File: config.mk
export PLATFORM = ihp-sg13g2
export DESIGN_NAME = mem_arbiter
export DESIGN_NICKNAME = d
export VERILOG_FILES = /design/src/rtl/mem_arbiter.sv
export SDC_FILE = /design/constraint.sdc
export NUM_CORES = 1
export LEC_CHECK = 0
export BUFFER_PORTS_ARGS = -buffer_cell sg13g2_buf_2
export CAP_MARGIN = 10
export CORE_ASPECT_RATIO = 1.2
export CORE_MARGIN = 20
export CORE_UTILIZATION = 43
export CTS_CLUSTER_DIAMETER = 100
export DETAILED_ROUTE_END_ITERATION = 7
export PLACE_DENSITY = 0.75
export SETUP_SLACK_MARGIN = 0.1
export SYNTH_ARGS = -nofsm -noshare
export SYNTH_HDL_FRONTEND = slang
export SYNTH_SLANG_ARGS = --single-unit
File: constraint.sdc
create_clock -name clk -period 1.2 [get_ports clk]
set_clock_uncertainty 0.2 [all_clocks]
set_input_delay 0.18 -clock clk [delete_from_list [all_inputs] [get_ports clk]]
set_output_delay 0.18 -clock clk [all_outputs]
set_load 0.05 [all_outputs]
File: src/rtl/mem_arbiter.sv
// mem_arbiter
// Arbiter and controller for the single-ported unified instruction/data
// memory of the pipelined RISC-V core. The Fetch stage (instruction reads
// at PCF) and the Memory stage (loads/stores) share the memory. The core
// stays idle after reset until 'trigger'. One fetched instruction is
// buffered, and fetches killed by a taken branch are discarded.
//
// Ports
//   clk, reset        clock; asynchronous active-low reset
//   trigger           start-of-execution pulse, sampled only in IDLE
//   flush             taken branch; kills the buffered or in-flight fetch
//   if_req/if_addr    fetch request at PCF
//   if_ready          decode register can accept the buffered word
//   if_valid/if_rdata instruction buffer contents
//   stall_f           hold PC
//   dm_req/dm_we/dm_addr/dm_wdata/dm_be  load/store request, held until dm_valid
//   dm_valid/dm_rdata data transaction completes this cycle, load data
//   stall_mem         freezes the M stage and everything older
//   mem_req/mem_we/mem_addr/mem_wdata/mem_be  registered memory request
//   mem_ack/mem_rdata memory completion and read data
//   running           0 in IDLE, 1 otherwise
module mem_arbiter #(
  parameter int AW = 32,
  parameter int DW = 32
) (
  input  logic          clk,
  input  logic          reset,
  input  logic          trigger,
  input  logic          flush,
  input  logic          if_req,
  input  logic [AW-1:0] if_addr,
  input  logic          if_ready,
  output logic          if_valid,
  output logic [DW-1:0] if_rdata,
  output logic          stall_f,
  input  logic          dm_req,
  input  logic          dm_we,
  input  logic [AW-1:0] dm_addr,
  input  logic [DW-1:0] dm_wdata,
  input  logic [DW/8-1:0] dm_be,
  output logic          dm_valid,
  output logic [DW-1:0] dm_rdata,
  output logic          stall_mem,
  output logic          mem_req,
  output logic          mem_we,
  output logic [AW-1:0] mem_addr,
  output logic [DW-1:0] mem_wdata,
  output logic [DW/8-1:0] mem_be,
  input  logic          mem_ack,
  input  logic [DW-1:0] mem_rdata,
  output logic          running
);

  typedef enum logic [2:0] {
    IDLE,
    ARB,
    FETCH,
    DATA,
    DROP
  } state_t;

  state_t state, state_next;

  logic arb_active;
  logic dm_pending;
  logic buf_free;
  logic grant_dm;
  logic grant_if;
  logic load_buf;
  logic consume_buf;

  // Arbitration happens in ARB and on the ack cycle of any transaction so
  // that transactions can run back to back. A data request that is being
  // acknowledged right now has been serviced and must not win again.
  always_comb begin
    arb_active  = (state == ARB) ||
                  (((state == FETCH) || (state == DATA) || (state == DROP)) && mem_ack);
    dm_pending  = dm_req && !((state == DATA) && mem_ack);
    consume_buf = if_valid && if_ready;
    buf_free    = !if_valid || if_ready;
    grant_dm    = arb_active && dm_pending;
    grant_if    = arb_active && !dm_pending && if_req && buf_free && !flush;
    load_buf    = (state == FETCH) && mem_ack && !flush;
  end

  always_comb begin
    state_next = state;
    case (state)
      IDLE:    if (trigger) state_next = ARB;
      FETCH:   if (!mem_ack && flush) state_next = DROP;
      default: state_next = state;
    endcase
    if (arb_active) begin
      if (grant_dm)      state_next = DATA;
      else if (grant_if) state_next = FETCH;
      else               state_next = ARB;
    end
  end

  always_ff @(posedge clk or negedge reset) begin
    if (!reset) state <= IDLE;
    else        state <= state_next;
  end

  // Request registers change only when arbitrating, which keeps them stable
  // for the whole life of a request.
  always_ff @(posedge clk or negedge reset) begin
    if (!reset) begin
      mem_req   <= 1'b0;
      mem_we    <= 1'b0;
      mem_addr  <= '0;
      mem_wdata <= '0;
      mem_be    <= '0;
    end else if (arb_active) begin
      mem_req <= grant_dm || grant_if;
      if (grant_dm) begin
        mem_we    <= dm_we;
        mem_addr  <= dm_addr;
        mem_wdata <= dm_wdata;
        mem_be    <= dm_be;
      end else if (grant_if) begin
        mem_we    <= 1'b0;
        mem_addr  <= if_addr;
        mem_wdata <= '0;
        mem_be    <= '1;
      end
    end
  end

  // Flush beats a simultaneous load; a load alongside a consume leaves the
  // new word in the buffer.
  always_ff @(posedge clk or negedge reset) begin
    if (!reset) begin
      if_valid <= 1'b0;
      if_rdata <= '0;
    end else if (flush) begin
      if_valid <= 1'b0;
    end else if (load_buf) begin
      if_valid <= 1'b1;
      if_rdata <= mem_rdata;
    end else if (consume_buf) begin
      if_valid <= 1'b0;
    end
  end

  assign running   = (state != IDLE);
  assign stall_f   = (state == IDLE) || !(if_valid && if_ready);
  assign dm_valid  = (state == DATA) && mem_ack;
  assign dm_rdata  = mem_rdata;
  assign stall_mem = dm_req && !dm_valid;

endmodule

File: ihp-sg13g2_excerpts/config.mk
# Excerpt of ihp-sg13g2/config.mk
# A value set with ?= is a default, which the design's own settings replace.
export DONT_USE_CELLS += \
sg13g2_lgcp_1 \
sg13g2_sighold \
sg13g2_slgcp_1 \
sg13g2_dfrbp_2
export CORE_MARGIN ?= 17.5
export PLACE_DENSITY ?= 0.65
export MIN_ROUTING_LAYER    ?= Metal2
export MAX_ROUTING_LAYER    ?= Metal5
File: ihp-sg13g2_excerpts/tech.lef
# Excerpt of ihp-sg13g2/lef/sg13g2_tech.lef
LAYER Metal2
  TYPE ROUTING ;
  DIRECTION VERTICAL ;
  PITCH 0.48 ;
  WIDTH 0.20 ;
END Metal2
LAYER Metal3
  TYPE ROUTING ;
  DIRECTION HORIZONTAL ;
  PITCH 0.42 ;
  WIDTH 0.20 ;
END Metal3
LAYER Metal4
  TYPE ROUTING ;
  DIRECTION VERTICAL ;
  PITCH 0.48 ;
  WIDTH 0.20 ;
END Metal4
LAYER Metal5
  TYPE ROUTING ;
  DIRECTION HORIZONTAL ;
  PITCH 0.42 ;
  WIDTH 0.20 ;
END Metal5
# Excerpt of ihp-sg13g2/lef/sg13g2_stdcell.lef
SITE CoreSite
  CLASS CORE ;
  SIZE 0.48 BY 3.78 ;
END CoreSite
File: ihp-sg13g2_excerpts/setRC.tcl
# Excerpt of ihp-sg13g2/setRC.tcl
# kohm/um and pF/um, for estimates until the routed wires are extracted.
set_layer_rc -layer Metal2 -resistance 2.53519E-03 -capacitance 1.69121E-04
set_layer_rc -layer Metal3 -resistance 1.54329E-03 -capacitance 1.82832E-04
set_layer_rc -layer Metal4 -resistance 6.31424E-04 -capacitance 1.66454E-04
set_layer_rc -layer Metal5 -resistance 6.84051E-04 -capacitance 8.57431E-05
set_wire_rc -signal -resistance 2.07259E-03 -capacitance 1.73072E-04
set_wire_rc -clock -resistance 2.48603E-03 -capacitance 1.44812E-04
File: ihp-sg13g2_excerpts/cells.lib
/* An excerpt, not the whole library; the values are those that the flow read. Cells: for some kinds
   of gate, the type with the most total area after synthesis of the first run. It also covers part
   of the worst setup path after layout of the first run. Some of that path's arcs have their delay
   table, in full. The other tables are samples, cut to their first index points. Everything else is
   left out. */
/* ihp-sg13g2/lib/sg13g2_stdcell_typ_1p20V_25C.lib */
library (sg13g2_stdcell_typ_1p20V_25C) {
  delay_model : table_lookup;
  capacitive_load_unit (1,pf);
  leakage_power_unit : "1pW";
  time_unit : "1ns";
  voltage_unit : "1V";
  nom_temperature : 25;
  nom_voltage : 1.2;
  operating_conditions (sg13g2_stdcell_typ_1p20V_25C) {
    process : 1;
    temperature : 25;
    voltage : 1.2;
  }
  lu_table_template (TIMING_DELAY_7x7ds1) {
    variable_1 : input_net_transition;
    variable_2 : total_output_net_capacitance;
  }
  power_lut_template (passive_POWER_7x1ds1) {
    variable_1 : input_transition_time;
  }
  cell (sg13g2_a21oi_2) {
    area : 14.5152;
    pin (Y) {
      direction : "output";
      function : "!((A1*A2)+B1)";
      timing () {
        related_pin : "A2";
        timing_sense : negative_unate;
        timing_type : combinational;
        cell_fall (TIMING_DELAY_7x7ds1) {
          index_1 ("0.0186, 0.0966, 0.174, 0.3294, 0.6408, 1.263, 2.5074");
          index_2 ("0.001, 0.0468, 0.078, 0.1296, 0.216, 0.36, 0.6");
          values ( \
            "0.0407251, 0.137925, 0.202065, 0.307787, 0.48467, 0.778815, 1.269", \
            "0.0687005, 0.175312, 0.239961, 0.345859, 0.522582, 0.817359, 1.30722", \
            "0.0866366, 0.20758, 0.274904, 0.381935, 0.558917, 0.853367, 1.34405", \
            "0.11129, 0.26087, 0.336004, 0.449969, 0.630277, 0.925324, 1.41572", \
            "0.144108, 0.344108, 0.436008, 0.566609, 0.763178, 1.06845, 1.56157", \
            "0.187736, 0.467709, 0.587161, 0.751876, 0.984449, 1.32542, 1.84446", \
            "0.247789, 0.635837, 0.80511, 1.02643, 1.32488, 1.7403, 2.3329" \
          );
        }
      }
    }
    pin (A1) {
      direction : "input";
      capacitance : 0.00581304;
      rise_capacitance : 0.00575811;
      fall_capacitance : 0.00586796;
    }
    pin (A2) {
      direction : "input";
      capacitance : 0.00608028;
      rise_capacitance : 0.00617136;
      fall_capacitance : 0.0059892;
    }
    pin (B1) {
      direction : "input";
      capacitance : 0.00564011;
      rise_capacitance : 0.00578165;
      fall_capacitance : 0.00549856;
    }
  }
  cell (sg13g2_buf_8) {
    area : 23.5872;
    pin (X) {
      direction : "output";
      function : "A";
      timing () {
        related_pin : "A";
        timing_sense : positive_unate;
        timing_type : combinational;
        cell_fall (TIMING_DELAY_7x7ds1) {
          index_1 ("0.0186, 0.0966, 0.174, 0.3294, 0.6408, 1.263, 2.5074");
          index_2 ("0.001, 0.1872, 0.312, 0.5184, 0.864, 1.44, 2.4");
          values ( \
            "0.0630408, 0.128584, 0.164302, 0.222447, 0.319423, 0.480942, 0.749679", \
            "0.100198, 0.166951, 0.202729, 0.260967, 0.357986, 0.519298, 0.787991", \
            "0.124937, 0.193854, 0.229647, 0.287936, 0.384826, 0.546217, 0.814808", \
            "0.160674, 0.234479, 0.270332, 0.328381, 0.425315, 0.58644, 0.855168", \
            "0.209615, 0.292884, 0.329405, 0.386781, 0.483137, 0.643491, 0.912004", \
            "0.270826, 0.368124, 0.405768, 0.465241, 0.5607, 0.720198, 0.98756", \
            "0.347584, 0.465706, 0.509064, 0.569767, 0.666411, 0.82741, 1.09411" \
          );
        }
      }
    }
    pin (A) {
      direction : "input";
      capacitance : 0.00856578;
      rise_capacitance : 0.00870885;
      fall_capacitance : 0.00842272;
    }
  }
  cell (sg13g2_dfrbpq_1) {
    area : 48.9888;
    cell_leakage_power : 510.516;
    pin (Q) {
      direction : "output";
      function : "IQ";
    }
    pin (CLK) {
      direction : "input";
      capacitance : 0.00276968;
      rise_capacitance : 0.00296935;
      fall_capacitance : 0.00253673;
      internal_power () {
        rise_power (passive_POWER_7x1ds1) {
          index_1 ("0.0186, 0.0966");
          values ( \
            "0.0110468, 0.0106605" \
          );
        }
      }
    }
    pin (D) {
      direction : "input";
      capacitance : 0.00141962;
      rise_capacitance : 0.00140953;
      fall_capacitance : 0.00142972;
    }
    pin (RESET_B) {
      direction : "input";
      capacitance : 0.00508666;
      rise_capacitance : 0.00509659;
      fall_capacitance : 0.00507838;
    }
    ff (IQ,IQN) {
      clear : "RESET_B'";
      clocked_on : "CLK";
      next_state : "D";
    }
  }
  cell (sg13g2_mux2_1) {
    area : 18.144;
    cell_leakage_power : 246.339;
    pin (X) {
      direction : "output";
      function : "(!S*A0)+(S*A1)";
    }
    pin (A0) {
      direction : "input";
      capacitance : 0.00278055;
      rise_capacitance : 0.00282301;
      fall_capacitance : 0.00273808;
    }
    pin (A1) {
      direction : "input";
      capacitance : 0.00288461;
      rise_capacitance : 0.0029269;
      fall_capacitance : 0.00284232;
    }
    pin (S) {
      direction : "input";
      capacitance : 0.00505031;
      rise_capacitance : 0.00509659;
      fall_capacitance : 0.00500403;
    }
  }
  cell (sg13g2_nand2_1) {
    area : 7.2576;
    cell_leakage_power : 81.2456;
    pin (Y) {
      direction : "output";
      function : "!(A*B)";
    }
    pin (A) {
      direction : "input";
      capacitance : 0.00288593;
      rise_capacitance : 0.00292764;
      fall_capacitance : 0.00284422;
    }
    pin (B) {
      direction : "input";
      capacitance : 0.00297812;
      rise_capacitance : 0.00309603;
      fall_capacitance : 0.0028602;
    }
  }
  cell (sg13g2_o21ai_1) {
    area : 9.072;
    cell_leakage_power : 126.64;
    pin (Y) {
      direction : "output";
      function : "!((A1+A2)*B1)";
    }
    pin (A1) {
      direction : "input";
      capacitance : 0.00337155;
      rise_capacitance : 0.00346418;
      fall_capacitance : 0.00327892;
    }
    pin (A2) {
      direction : "input";
      capacitance : 0.0033406;
      rise_capacitance : 0.00352754;
      fall_capacitance : 0.00315366;
    }
    pin (B1) {
      direction : "input";
      capacitance : 0.00320963;
      rise_capacitance : 0.00329962;
      fall_capacitance : 0.00311964;
    }
  }
}
* Use of the excerpt's cells after synthesis of the first run
** Instances and area
- dfrbpq_1 :: count 106, area of all instances 5192.8 um^2
- mux2_1 :: count 97, area of all instances 1760.0 um^2
- o21ai_1 :: count 40, area of all instances 362.9 um^2
- nand2_1 :: count 39, area of all instances 283.0 um^2
- buf_8 :: count 11, area of all instances 259.5 um^2
- a21oi_2 :: count 1, area of all instances 14.5 um^2
- types not in the excerpt (17) :: count 125, area of all instances 1046.7 um^2
- total :: count 419, area of all instances 8919.4 um^2

* Cell delays on the worst setup path of the routed design of the first run
With extracted wires. A load is pins plus wire; the timer also models wire resistance, so a delay can differ from the table's value at that load.
** Launch
- Path kind :: reg2reg
- Clock arrival at the launching flip-flop :: 0.2912 ns
** Arcs
- dfrbpq_2 :: pins CLK -> Q, edges rise -> rise, wire delay to the input 0.0000 ns, slew at the input 0.0294 ns, fanout 5, load 0.0244 pF, cell delay 0.2092 ns
- mux2_1 :: pins S -> X, edges rise -> fall, wire delay to the input 0.0003 ns, slew at the input 0.0612 ns, fanout 1, load 0.0044 pF, cell delay 0.1670 ns
- a22oi_1 :: pins B2 -> Y, edges fall -> rise, wire delay to the input 0.0000 ns, slew at the input 0.0388 ns, fanout 2, load 0.0148 pF, cell delay 0.1388 ns
- a21oi_2 :: pins A2 -> Y, edges rise -> fall, wire delay to the input 0.0002 ns, slew at the input 0.1567 ns, fanout 3, load 0.0265 pF, cell delay 0.1477 ns
- buf_8 :: pins A -> X, edges fall -> fall, wire delay to the input 0.0008 ns, slew at the input 0.1050 ns, fanout 1, load 0.0217 pF, cell delay 0.1103 ns
- buf_16 :: pins A -> X, edges fall -> fall, wire delay to the input 0.0004 ns, slew at the input 0.0264 ns, fanout 8, load 0.0883 pF, cell delay 0.0818 ns
- buf_16 :: pins A -> X, edges fall -> fall, wire delay to the input 0.0018 ns, slew at the input 0.0317 ns, fanout 8, load 0.0559 pF, cell delay 0.0788 ns
- mux2_1 :: pins S -> X, edges fall -> fall, wire delay to the input 0.0009 ns, slew at the input 0.0262 ns, fanout 1, load 0.0042 pF, cell delay 0.1205 ns
- mux2_1 :: pins A1 -> X, edges fall -> fall, wire delay to the input 0.0000 ns, slew at the input 0.0382 ns, fanout 1, load 0.0094 pF, cell delay 0.1330 ns
** End of the path
- Data arrival time :: 1.4829 ns
- Data required time :: 1.1753 ns
- Path slack :: -0.3075 ns

==> qor.yml, run 1 <==
area_growth_pct: 70.83
overflow: 0
fillers: 731
seq_area_frac_synth_pct: 58.22
synthCells: 419
drcViolationCount: 0
finalPower_uw: 14790
vias: 4928
die-area_sq_um: 33910
ant_nets: 0
worst_path_most_repeated_cell: "mux2_1"
antenna_found_initial: 0
die_h_um: 197.8
grt_first_pass_wirelength_mm: 42.14
dp.cells: 720
ys_ff_latch: 106
muxShareOfSynthArea_pct: 19.73
rows: 41
grtUsageTotal_pct: 11.56
ctsHoldBuffers: 136
reg2regPathDepth: 8
status: "finished, violations left"
ys_warn_count: 1
portBuffers: 279
clock_latency_ps: 290
fin_crit_ps: 1508
synth_comb_area_leader: "multiplexers"
min_period_over_period_pct: 125.6
end_kind: "register"
worst_pin_slew_ps: 226.8
critPathMaxFanout: 8
critPathMaxStageDelay_ps: 210
diodes: 0
crit_required_ps: 1180
stdcell_count: 898
mostFrequentLayoutCell: "buf_2"
cp_num_cells: 8
clk_pin_slew_worst_paths_ps: 30
mostFrequentLayoutCells: "buf_2 (296), dlygate4sd3_1 (136), dfrbpq_1 (102)"
ir_drop_uv: 14170
final_hold_viol_count: 1
whs_ps: -80.58
synth_area_sq_um: 8920
cts_buffers: 17
cts_buffer_depth: 2
fmax_mhz: 663.3
path_cells: "mux2_1 -> a22oi_1 -> a21oi_2 -> buf_8 -> buf_16 -> buf_16 -> mux2_1 -> mux2_1"
core_area_sq_um: 20310
cts_max_level: 4
crit_path_start: "state[1]"
cts_tree: "built"
synth_compound_area_share_pct: 5.795
die_w_um: 171.5
cp-start-kind: "register"
drive_gt1_share_pct: 41.09
failed_checks: "negative hold slack, max-fanout violations, negative setup slack"
tap_cells: 0
fin_nets: 1026
via_per_inst: 5.488
clock-root-buffer: "buf_8"
p_leak_uw: 0.5082
endpoint: "mem_addr[31]"
slew_viol_final: 0
drtIter0Drc: 249
relSlewSlack_pct: 90.96
drv_fanout: 1
boundaryPins: 280
p_per_area_nw_per_um2: 970.8
arrival_ps: 1480
post_drt_wl_per_cell_um: 32.96
slowest_stage: "dfrbpq_2"
r2r_slack_ps: -310
synthDistinctLibCells: 23
synth-xor-area-share_pct: 0
yosys.area_share.simple_pct: 5.370
first_pass_iters: 4
initial_core_util_pct: 43.92
reg2reg_to: "mem_addr[31]"
path_buf_inv: 3
dp_hpwl_mm: 19.45
syn_area_per_cell_sq_um: 21.29
hp-class: "in -> reg"
gp_congestion: 0.5726
maxCapViolations: 0
final-setup-viol-count: 107
crit_family: "multiplexers"
reg2reg_from: "state[1]"
totalWireLength_mm: 29.60
first_global_vias: 4978
worst-setup-path-type: "reg -> reg"
layout_setup_ws_ps: -307.5
syn_nets: 560
clkSinkCount: 106
rsz0062_at_grt: "yes"
grt_max_degree: 17
-- registers in the layout, summed over array words and instances (netlist names) --
signal,count
if_valid,1
mem_addr,32
mem_be,4
mem_req,1
if_rdata,32
mem_wdata,32
mem_we,1
state,3
-- stage by stage --
step                      util, %  TNS, ps  hold WS [ps]  area (sq um)  setup WS [ps]
after floorplan                 -   -11540         61.29          8994         -131.5
after global routing        75.03   -25850        -82.72         15240         -346.5
after global placement      57.34   -18270         83.21         11640         -205.7
after detailed placement    57.38   -24780         77.47         11650         -307.9
final                       75.03   -20940        -80.58         15240         -307.5
after CTS                   74.02   -18880        -103.9         15030         -275.2
-- power breakdown --
| group | internal, uW | switching [uW] | total, uW |
|---|---|---|---|
| sequential | 6390 | 460 | 6850 |
| combinational | 1770 | 3020 | 4790 |
| clock | 2090 | 1060 | 3150 |
| total | 10300 | 4540 | 14800 |
-- Yosys cell counts, drive strengths merged --
library cell | number | share of area [%]
a21oi | 5 | 0.57
inv | 49 | 3.0
nand3b | 2 | 0.28
a21o | 3 | 0.43
and3 | 1 | 0.14
mux2 | 97 | 20
nand2b | 3 | 0.31
buf | 55 | 7.9
a22oi | 6 | 0.73
or2 | 1 | 0.10
o21ai | 40 | 4.1
or3 | 1 | 0.14
nor2 | 5 | 0.45
dfrbpq | 106 | 58
nand4 | 1 | 0.12
nand2 | 39 | 3.2
nand3 | 4 | 0.41
nor4 | 1 | 0.24
-- per-layer routing --
layer   track usage [%]  up-vias  wire [um]
Metal1                -     2394          -
Metal2            33.83     2353      17990
Metal3            14.12      181      10490
Metal4           0.5051        0       1126
Metal5                0        -          0
-- timing repair --
action,4_1_cts,5_1_grt
endpoints found under the setup margin,109,112
setup buffers,8,2
pin swaps,7,15
hold endpoints to repair,104,1
gates resized for setup,29,24
gates cloned,0,0
-- tightest hold or removal path: cells and delay by family --
kind	cells	cell delay (ps)
buf+inv	1	60
compound gates	1	70
simple gates	1	60
-- how the worst min path moves through the flow --
stage / depth (start not counted) / to / startpoint / slack, ps
after CTS: 3 / mem_req / if_req / -100
final: 3 / mem_req / if_req / -80
after floorplan: 1 / if_valid / flush / 60
after global placement: 2 / mem_be[1] / mem_be[1] / 80
after global routing: 3 / mem_req / if_req / -80
after detailed placement: 2 / mem_req / mem_req / 80
-- cell families after synthesis --
family	count (synthesis)
mux	97
buf+inv	104
simple gates	58
flops	106
compound gates	54
-- cell type report --
class	count	area (sq um)	share of cell area, %
multi-input cells	209	2785	18.28
repair buffers	502	6138	40.28
inverters	49	266.7	1.750
clock inverters	6	32.66	0.2143
clock buffers	26	814.7	5.347
flip-flops and latches	106	5200	34.13
Power figures use the tool's default switching activity.
==> run 2: changes to the inputs <==
--- a/config.mk
+++ b/config.mk
@@ -7,13 +7,14 @@
 export LEC_CHECK = 0
 export BUFFER_PORTS_ARGS = -buffer_cell sg13g2_buf_2
 export CAP_MARGIN = 10
-export CORE_ASPECT_RATIO = 1.2
+export CORE_ASPECT_RATIO = 0.6
 export CORE_MARGIN = 20
 export CORE_UTILIZATION = 43
 export CTS_CLUSTER_DIAMETER = 100
 export DETAILED_ROUTE_END_ITERATION = 7
 export PLACE_DENSITY = 0.75
 export SETUP_SLACK_MARGIN = 0.1
+export SKIP_LAST_GASP = 1
 export SYNTH_ARGS = -nofsm -noshare
 export SYNTH_HDL_FRONTEND = slang
 export SYNTH_SLANG_ARGS = --single-unit
==> run 2 against run 1 <==
The flow still finishes with violations (negative hold slack, max-fanout violations, negative setup slack). Combinational power about the same. Register-to-register slack gained 60 ps. Sequential power up 0.6%. Sequential share of layout area hardly changed.
==> qor.yml, run 2 (synthesis results as in run 1) <==
ctsHoldBuffers: 134
via_per_inst: 5.375
whs_ps: -11.29
initial_core_util_pct: 45.37
status: "finished, violations left"
die-area_sq_um: 34240
clkSinkCount: 106
antenna_found_initial: 0
rows: 28
diodes: 0
arrival_ps: 1080
overflow: 0
fillers: 669
clk_pin_slew_worst_paths_ps: 30
drv_fanout: 1
dp.cells: 724
cts_tree: "built"
first_pass_iters: 5
grt_first_pass_wirelength_mm: 41.94
cp-start-kind: "register"
cts_buffers: 17
critPathMaxStageDelay_ps: 210
layout_setup_ws_ps: -255.3
cts_max_level: 4
final-setup-viol-count: 108
multi_input_comb_area_sq_um: 2811
die_w_um: 225.9
rsz0062_at_grt: "yes"
hp-class: "in -> reg"
p_per_area_nw_per_um2: 972.7
cts_buffer_depth: 2
final_hold_viol_count: 2
mostFrequentLayoutCells: "buf_2 (290), dlygate4sd3_1 (134), dfrbpq_1 (102)"
reg_top3: "if_rdata (32), mem_addr (32), mem_wdata (32)"
finalPower_uw: 14820
dp_hpwl_mm: 19.97
drtIter0Drc: 296
core_area_sq_um: 19660
post_drt_wl_per_cell_um: 32.70
gp_congestion: 0.6022
drcViolationCount: 0
failed_checks: "negative hold slack, max-fanout violations, negative setup slack"
slew_viol_final: 0
setup_tns_ps: -17770
portBuffers: 279
mostFrequentLayoutCell: "buf_2"
wl_metal2_mm: 17.15
fin_crit_ps: 1455
metal4_length_um: 675
area_growth_pct: 70.85
tap_cells: 0
ir_drop_uv: 17740
fin_nets: 1032
wl_metal3_mm: 11.74
clock-root-buffer: "buf_8"
worst-setup-path-type: "reg -> out"
min_period_over_period_pct: 121.3
vias: 4859
drive_gt1_share_pct: 40.60
end_kind: "primary output"
maxCapViolations: 0
fmax_mhz: 687.1
clock_latency_ps: 300
p_leak_uw: 0.4675
grt_max_degree: 17
totalWireLength_mm: 29.56
crit_required_ps: 820
ant_nets: 0
critPathMaxFanout: 6
boundaryPins: 280
seqCellArea_sq_um: 5200
stdcell_count: 904
first_global_vias: 5150
slowest_stage: "dfrbpq_2"
die_h_um: 151.6
relSlewSlack_pct: 92.44
worst_pin_slew_ps: 189.5
grtUsageTotal_pct: 10.94
path_cells: "buf_2 -> nand2_2 -> buf_1 -> nor2_2 -> nor2_1 -> buf_4"
==> run 2: changes by cell type in the layout (fill, tap and decap cells not counted), sizes merged <==
cell         change
buf              +8
dlygate4sd3      -2
==> run 2: repair_timing <==
item | in CTS | in global routing
hold endpoints to repair | 103 | 2
gates resized for setup | 22 | 35
endpoints found under the setup margin | 109 | 112
pin swaps | 5 | 12
setup buffers | 7 | 7
==> run 2: worst max-delay path: cells and delay by family (launching register included) <==
| family | cells | cell delay, ps |
|---|---|---|
| flops | 1 | 210 |
| simple gates | 3 | 230 |
| buf+inv | 3 | 330 |
==> run 2: final cells by class <==
cell class                 count  area share, %
timing repair buffer         508          40.12
sequential                   106          34.12
multi-input combinational    209          18.44
clock buffer                  26          5.346
inverter                      49          1.750
clock inverter                 6         0.2143
==> run 2: layer usage <==
metal	vias to the layer above	GRT usage [%]
Metal1	2405	-
Metal2	2335	29.35
Metal5	-	0
Metal4	2	0.1651
Metal3	117	15.78
==> run 2: worst paths after layout <==
check                                   start       endpoint  slack [ps]  cells past startpoint
worst max-delay path                 state[1]      stall_mem        -260                      6
max in group asynchronous               reset   if_rdata[28]         510                      3
worst min register to register  mem_wdata[26]  mem_wdata[26]         100                      2
worst max register to register       state[1]    mem_addr[8]        -250                      7
min in group asynchronous               reset  mem_wdata[21]          40                      2
worst min-delay path                   if_req        mem_req         -10                      4
==> run 2: power breakdown <==
| group | switching, uW | internal, uW |
|---|---|---|
| combinational | 3040 | 1720 |
| clock | 1080 | 2090 |
| sequential | 497 | 6400 |
==> run 2: per-stage QoR <==
step / setup slack [ps] / instance area (sq um) / util [%]
floorplan: -131.5 / 8994 / -
global placement: -253.6 / 11690 / 59.44
detailed placement: -299.9 / 11690 / 59.44
CTS: -223.9 / 14920 / 75.90
global route: -333.6 / 15240 / 77.51
finish: -255.3 / 15240 / 77.51
==> run 3: changes to the inputs <==
--- a/config.mk
+++ b/config.mk
@@ -5,14 +5,14 @@
 export SDC_FILE = /design/constraint.sdc
 export NUM_CORES = 1
 export LEC_CHECK = 0
-export BUFFER_PORTS_ARGS = -buffer_cell sg13g2_buf_2
+export BUFFER_PORTS_ARGS = -buffer_cell sg13g2_buf_4
 export CAP_MARGIN = 10
 export CORE_ASPECT_RATIO = 0.6
 export CORE_MARGIN = 20
-export CORE_UTILIZATION = 43
+export CORE_UTILIZATION = 44
 export CTS_CLUSTER_DIAMETER = 100
 export DETAILED_ROUTE_END_ITERATION = 7
-export PLACE_DENSITY = 0.75
+export PLACE_DENSITY = 0.73
 export SETUP_SLACK_MARGIN = 0.1
 export SKIP_LAST_GASP = 1
 export SYNTH_ARGS = -nofsm -noshare
==> constraint.sdc (replaced) <==
create_clock -name clk -period 1.7 [get_ports clk]
set_clock_uncertainty 0.2 [all_clocks]
set_input_delay 0.255 -clock clk [delete_from_list [all_inputs] [get_ports clk]]
set_output_delay 0.255 -clock clk [all_outputs]
set_load 0.05 [all_outputs]
==> run 3 against run 2 <==
Register-to-register slack better by 410 ps. First-iteration DRC count down 33%. Die area down 1.8%. Largest cell class unchanged. Critical path depth up 2. Clock-buffer cell count down 9. The flow finishes with violations (max-fanout violations). Setup slack better by 410 ps. Final cell count down 9.2%.
==> qor.yml, run 3 (synthesis results as in run 1) <==
p_per_area_nw_per_um2: 702.7
crit_required_ps: 1680
worst_pin_slew_ps: 249.3
fin_crit_ps: 1549
grtUsageTotal_pct: 11.03
clock-root-buffer: "buf_8"
slew_viol_final: 0
mostFrequentLayoutCells: "buf_4 (284), dlygate4sd3_1 (105), dfrbpq_1 (104)"
hp-class: "in -> reg"
reg2reg_from: "state[0]"
slowest_stage: "dlygate4sd3_1"
endpoint: "mem_addr[27]"
critPathMaxStageDelay_ps: 360
worst-setup-path-type: "in -> reg"
fillers: 683
path_cells: "dlygate4sd3_1 -> buf_4 -> nand3b_1 -> a21oi_2 -> buf_2 -> buf_4 -> mux2_1 -> mux2_1"
status: "finished, violations left"
die_w_um: 223.8
min_period_over_period_pct: 91.11
totalWireLength_mm: 27.56
utilization_pct: 78.60
vias: 4385
drtIter0Drc: 198
end_kind: "register"
fin_nets: 958
tap_cells: 0
relSlewSlack_pct: 90.06
initial_core_util_pct: 45.96
die-area_sq_um: 33640
crit_path_start: "if_req"
area_growth_pct: 71.01
die_h_um: 150.3
failed_checks: "max-fanout violations"
cts_buffer_depth: 2
cts_tree: "built"
antenna_found_initial: 0
grt_first_pass_wirelength_mm: 40.70
p_leak_uw: 0.4487
portBuffers: 279
reg_top3: "if_rdata (32), mem_addr (32), mem_wdata (32)"
ir_drop_uv: 24250
fmax_mhz: 645.7
final_hold_viol_count: 0
boundaryPins: 280
first_global_vias: 5000
drcViolationCount: 0
r2r_slack_ps: 160
diodes: 0
dp_hpwl_mm: 20.59
cts_buffers: 17
reg2reg_to: "mem_addr[27]"
grt_max_degree: 17
arrival_ps: 1530
drv_fanout: 1
holdCritStartpoint: "if_addr[26]"
ant_nets: 0
cp-start-kind: "input port"
reg2regPathDepth: 7
seqCellArea_sq_um: 5196
clkSinkCount: 106
setup_tns_ps: 0
drive_gt1_share_pct: 40.19
post_drt_wl_per_cell_um: 33.57
clock_latency_ps: 290
finalPower_uw: 10720
via_per_inst: 5.341
whs_ps: 51.51
gp_congestion: 0.6264
critPathMaxFanout: 7
rows: 28
overflow: 0
final-setup-viol-count: 0
rsz0062_at_grt: "no"
first_pass_iters: 4
cts_max_level: 4
holdPathStages: 3
clk_pin_slew_worst_paths_ps: 30
multi_input_comb_area_sq_um: 2762
mostFrequentLayoutCell: "buf_4"
core_area_sq_um: 19410
maxCapViolations: 0
[run 3: cell types whose count changed in the layout (fill, tap and decap cells not counted), sizes merged]
cell / before / now
buf: 400 / 346
dlygate4sd3: 134 / 105
[run 3: how the worst min path moves through the flow]
stage | to | slack, ps
after floorplan | if_valid | 140
after global placement | mem_be[2] | 80
after detailed placement | mem_be[2] | 80
after CTS | mem_addr[23] | 30
after global routing | mem_addr[29] | 40
final | mem_addr[26] | 50
[run 3: where the power goes]
group          internal (uW)  total (uW)  switching (uW)
sequential              4510        4880             366
clock                   1420        2140             717
combinational           1590        3700            2120
[run 3: repair_timing]
item                                   CTS  global route
setup buffers                            0             0
resized for setup                        3             8
setup endpoints to repair               13            47
endpoints found under the hold margin  105             0
hold buffers                           105             0
[run 3: stage by stage]
step | worst slack [ps] | cell area [sq um] | std cells
2_1_floorplan | 151.6 | 8920 | 419
3_3_place_gp | 96.49 | 12740 | 693
3_5_place_dp | 40.82 | 12740 | 693
4_1_cts | 109.4 | 15240 | 821
5_1_grt | 104.4 | 15250 | 821
6_report | 151.2 | 15250 | 821
[run 3: critical path: cells and delay by family]
| family | cells | cell delay (ps) |
|---|---|---|
| compound gates | 1 | 90 |
| buf+inv | 4 | 760 |
| mux | 2 | 280 |
| simple gates | 1 | 130 |
[run 3: layout make-up]
| class | count | share of cell area [%] |
|---|---|---|
| Timing Repair Buffer | 434 | 40.94 |
| Sequential cell | 106 | 34.07 |
| Multi-Input combinational cell | 209 | 18.10 |
| Clock buffer | 17 | 4.913 |
| Inverter | 49 | 1.760 |
| Clock inverter | 6 | 0.2141 |
[run 3: metal layers]
layer   up-vias  global-route usage, %  wire [um]
Metal1     2245                      -          -
Metal2     2076                  27.29      14470
Metal3       64                  17.90      12720
Metal4        0                 0.1909        377
Metal5        -                      0          0
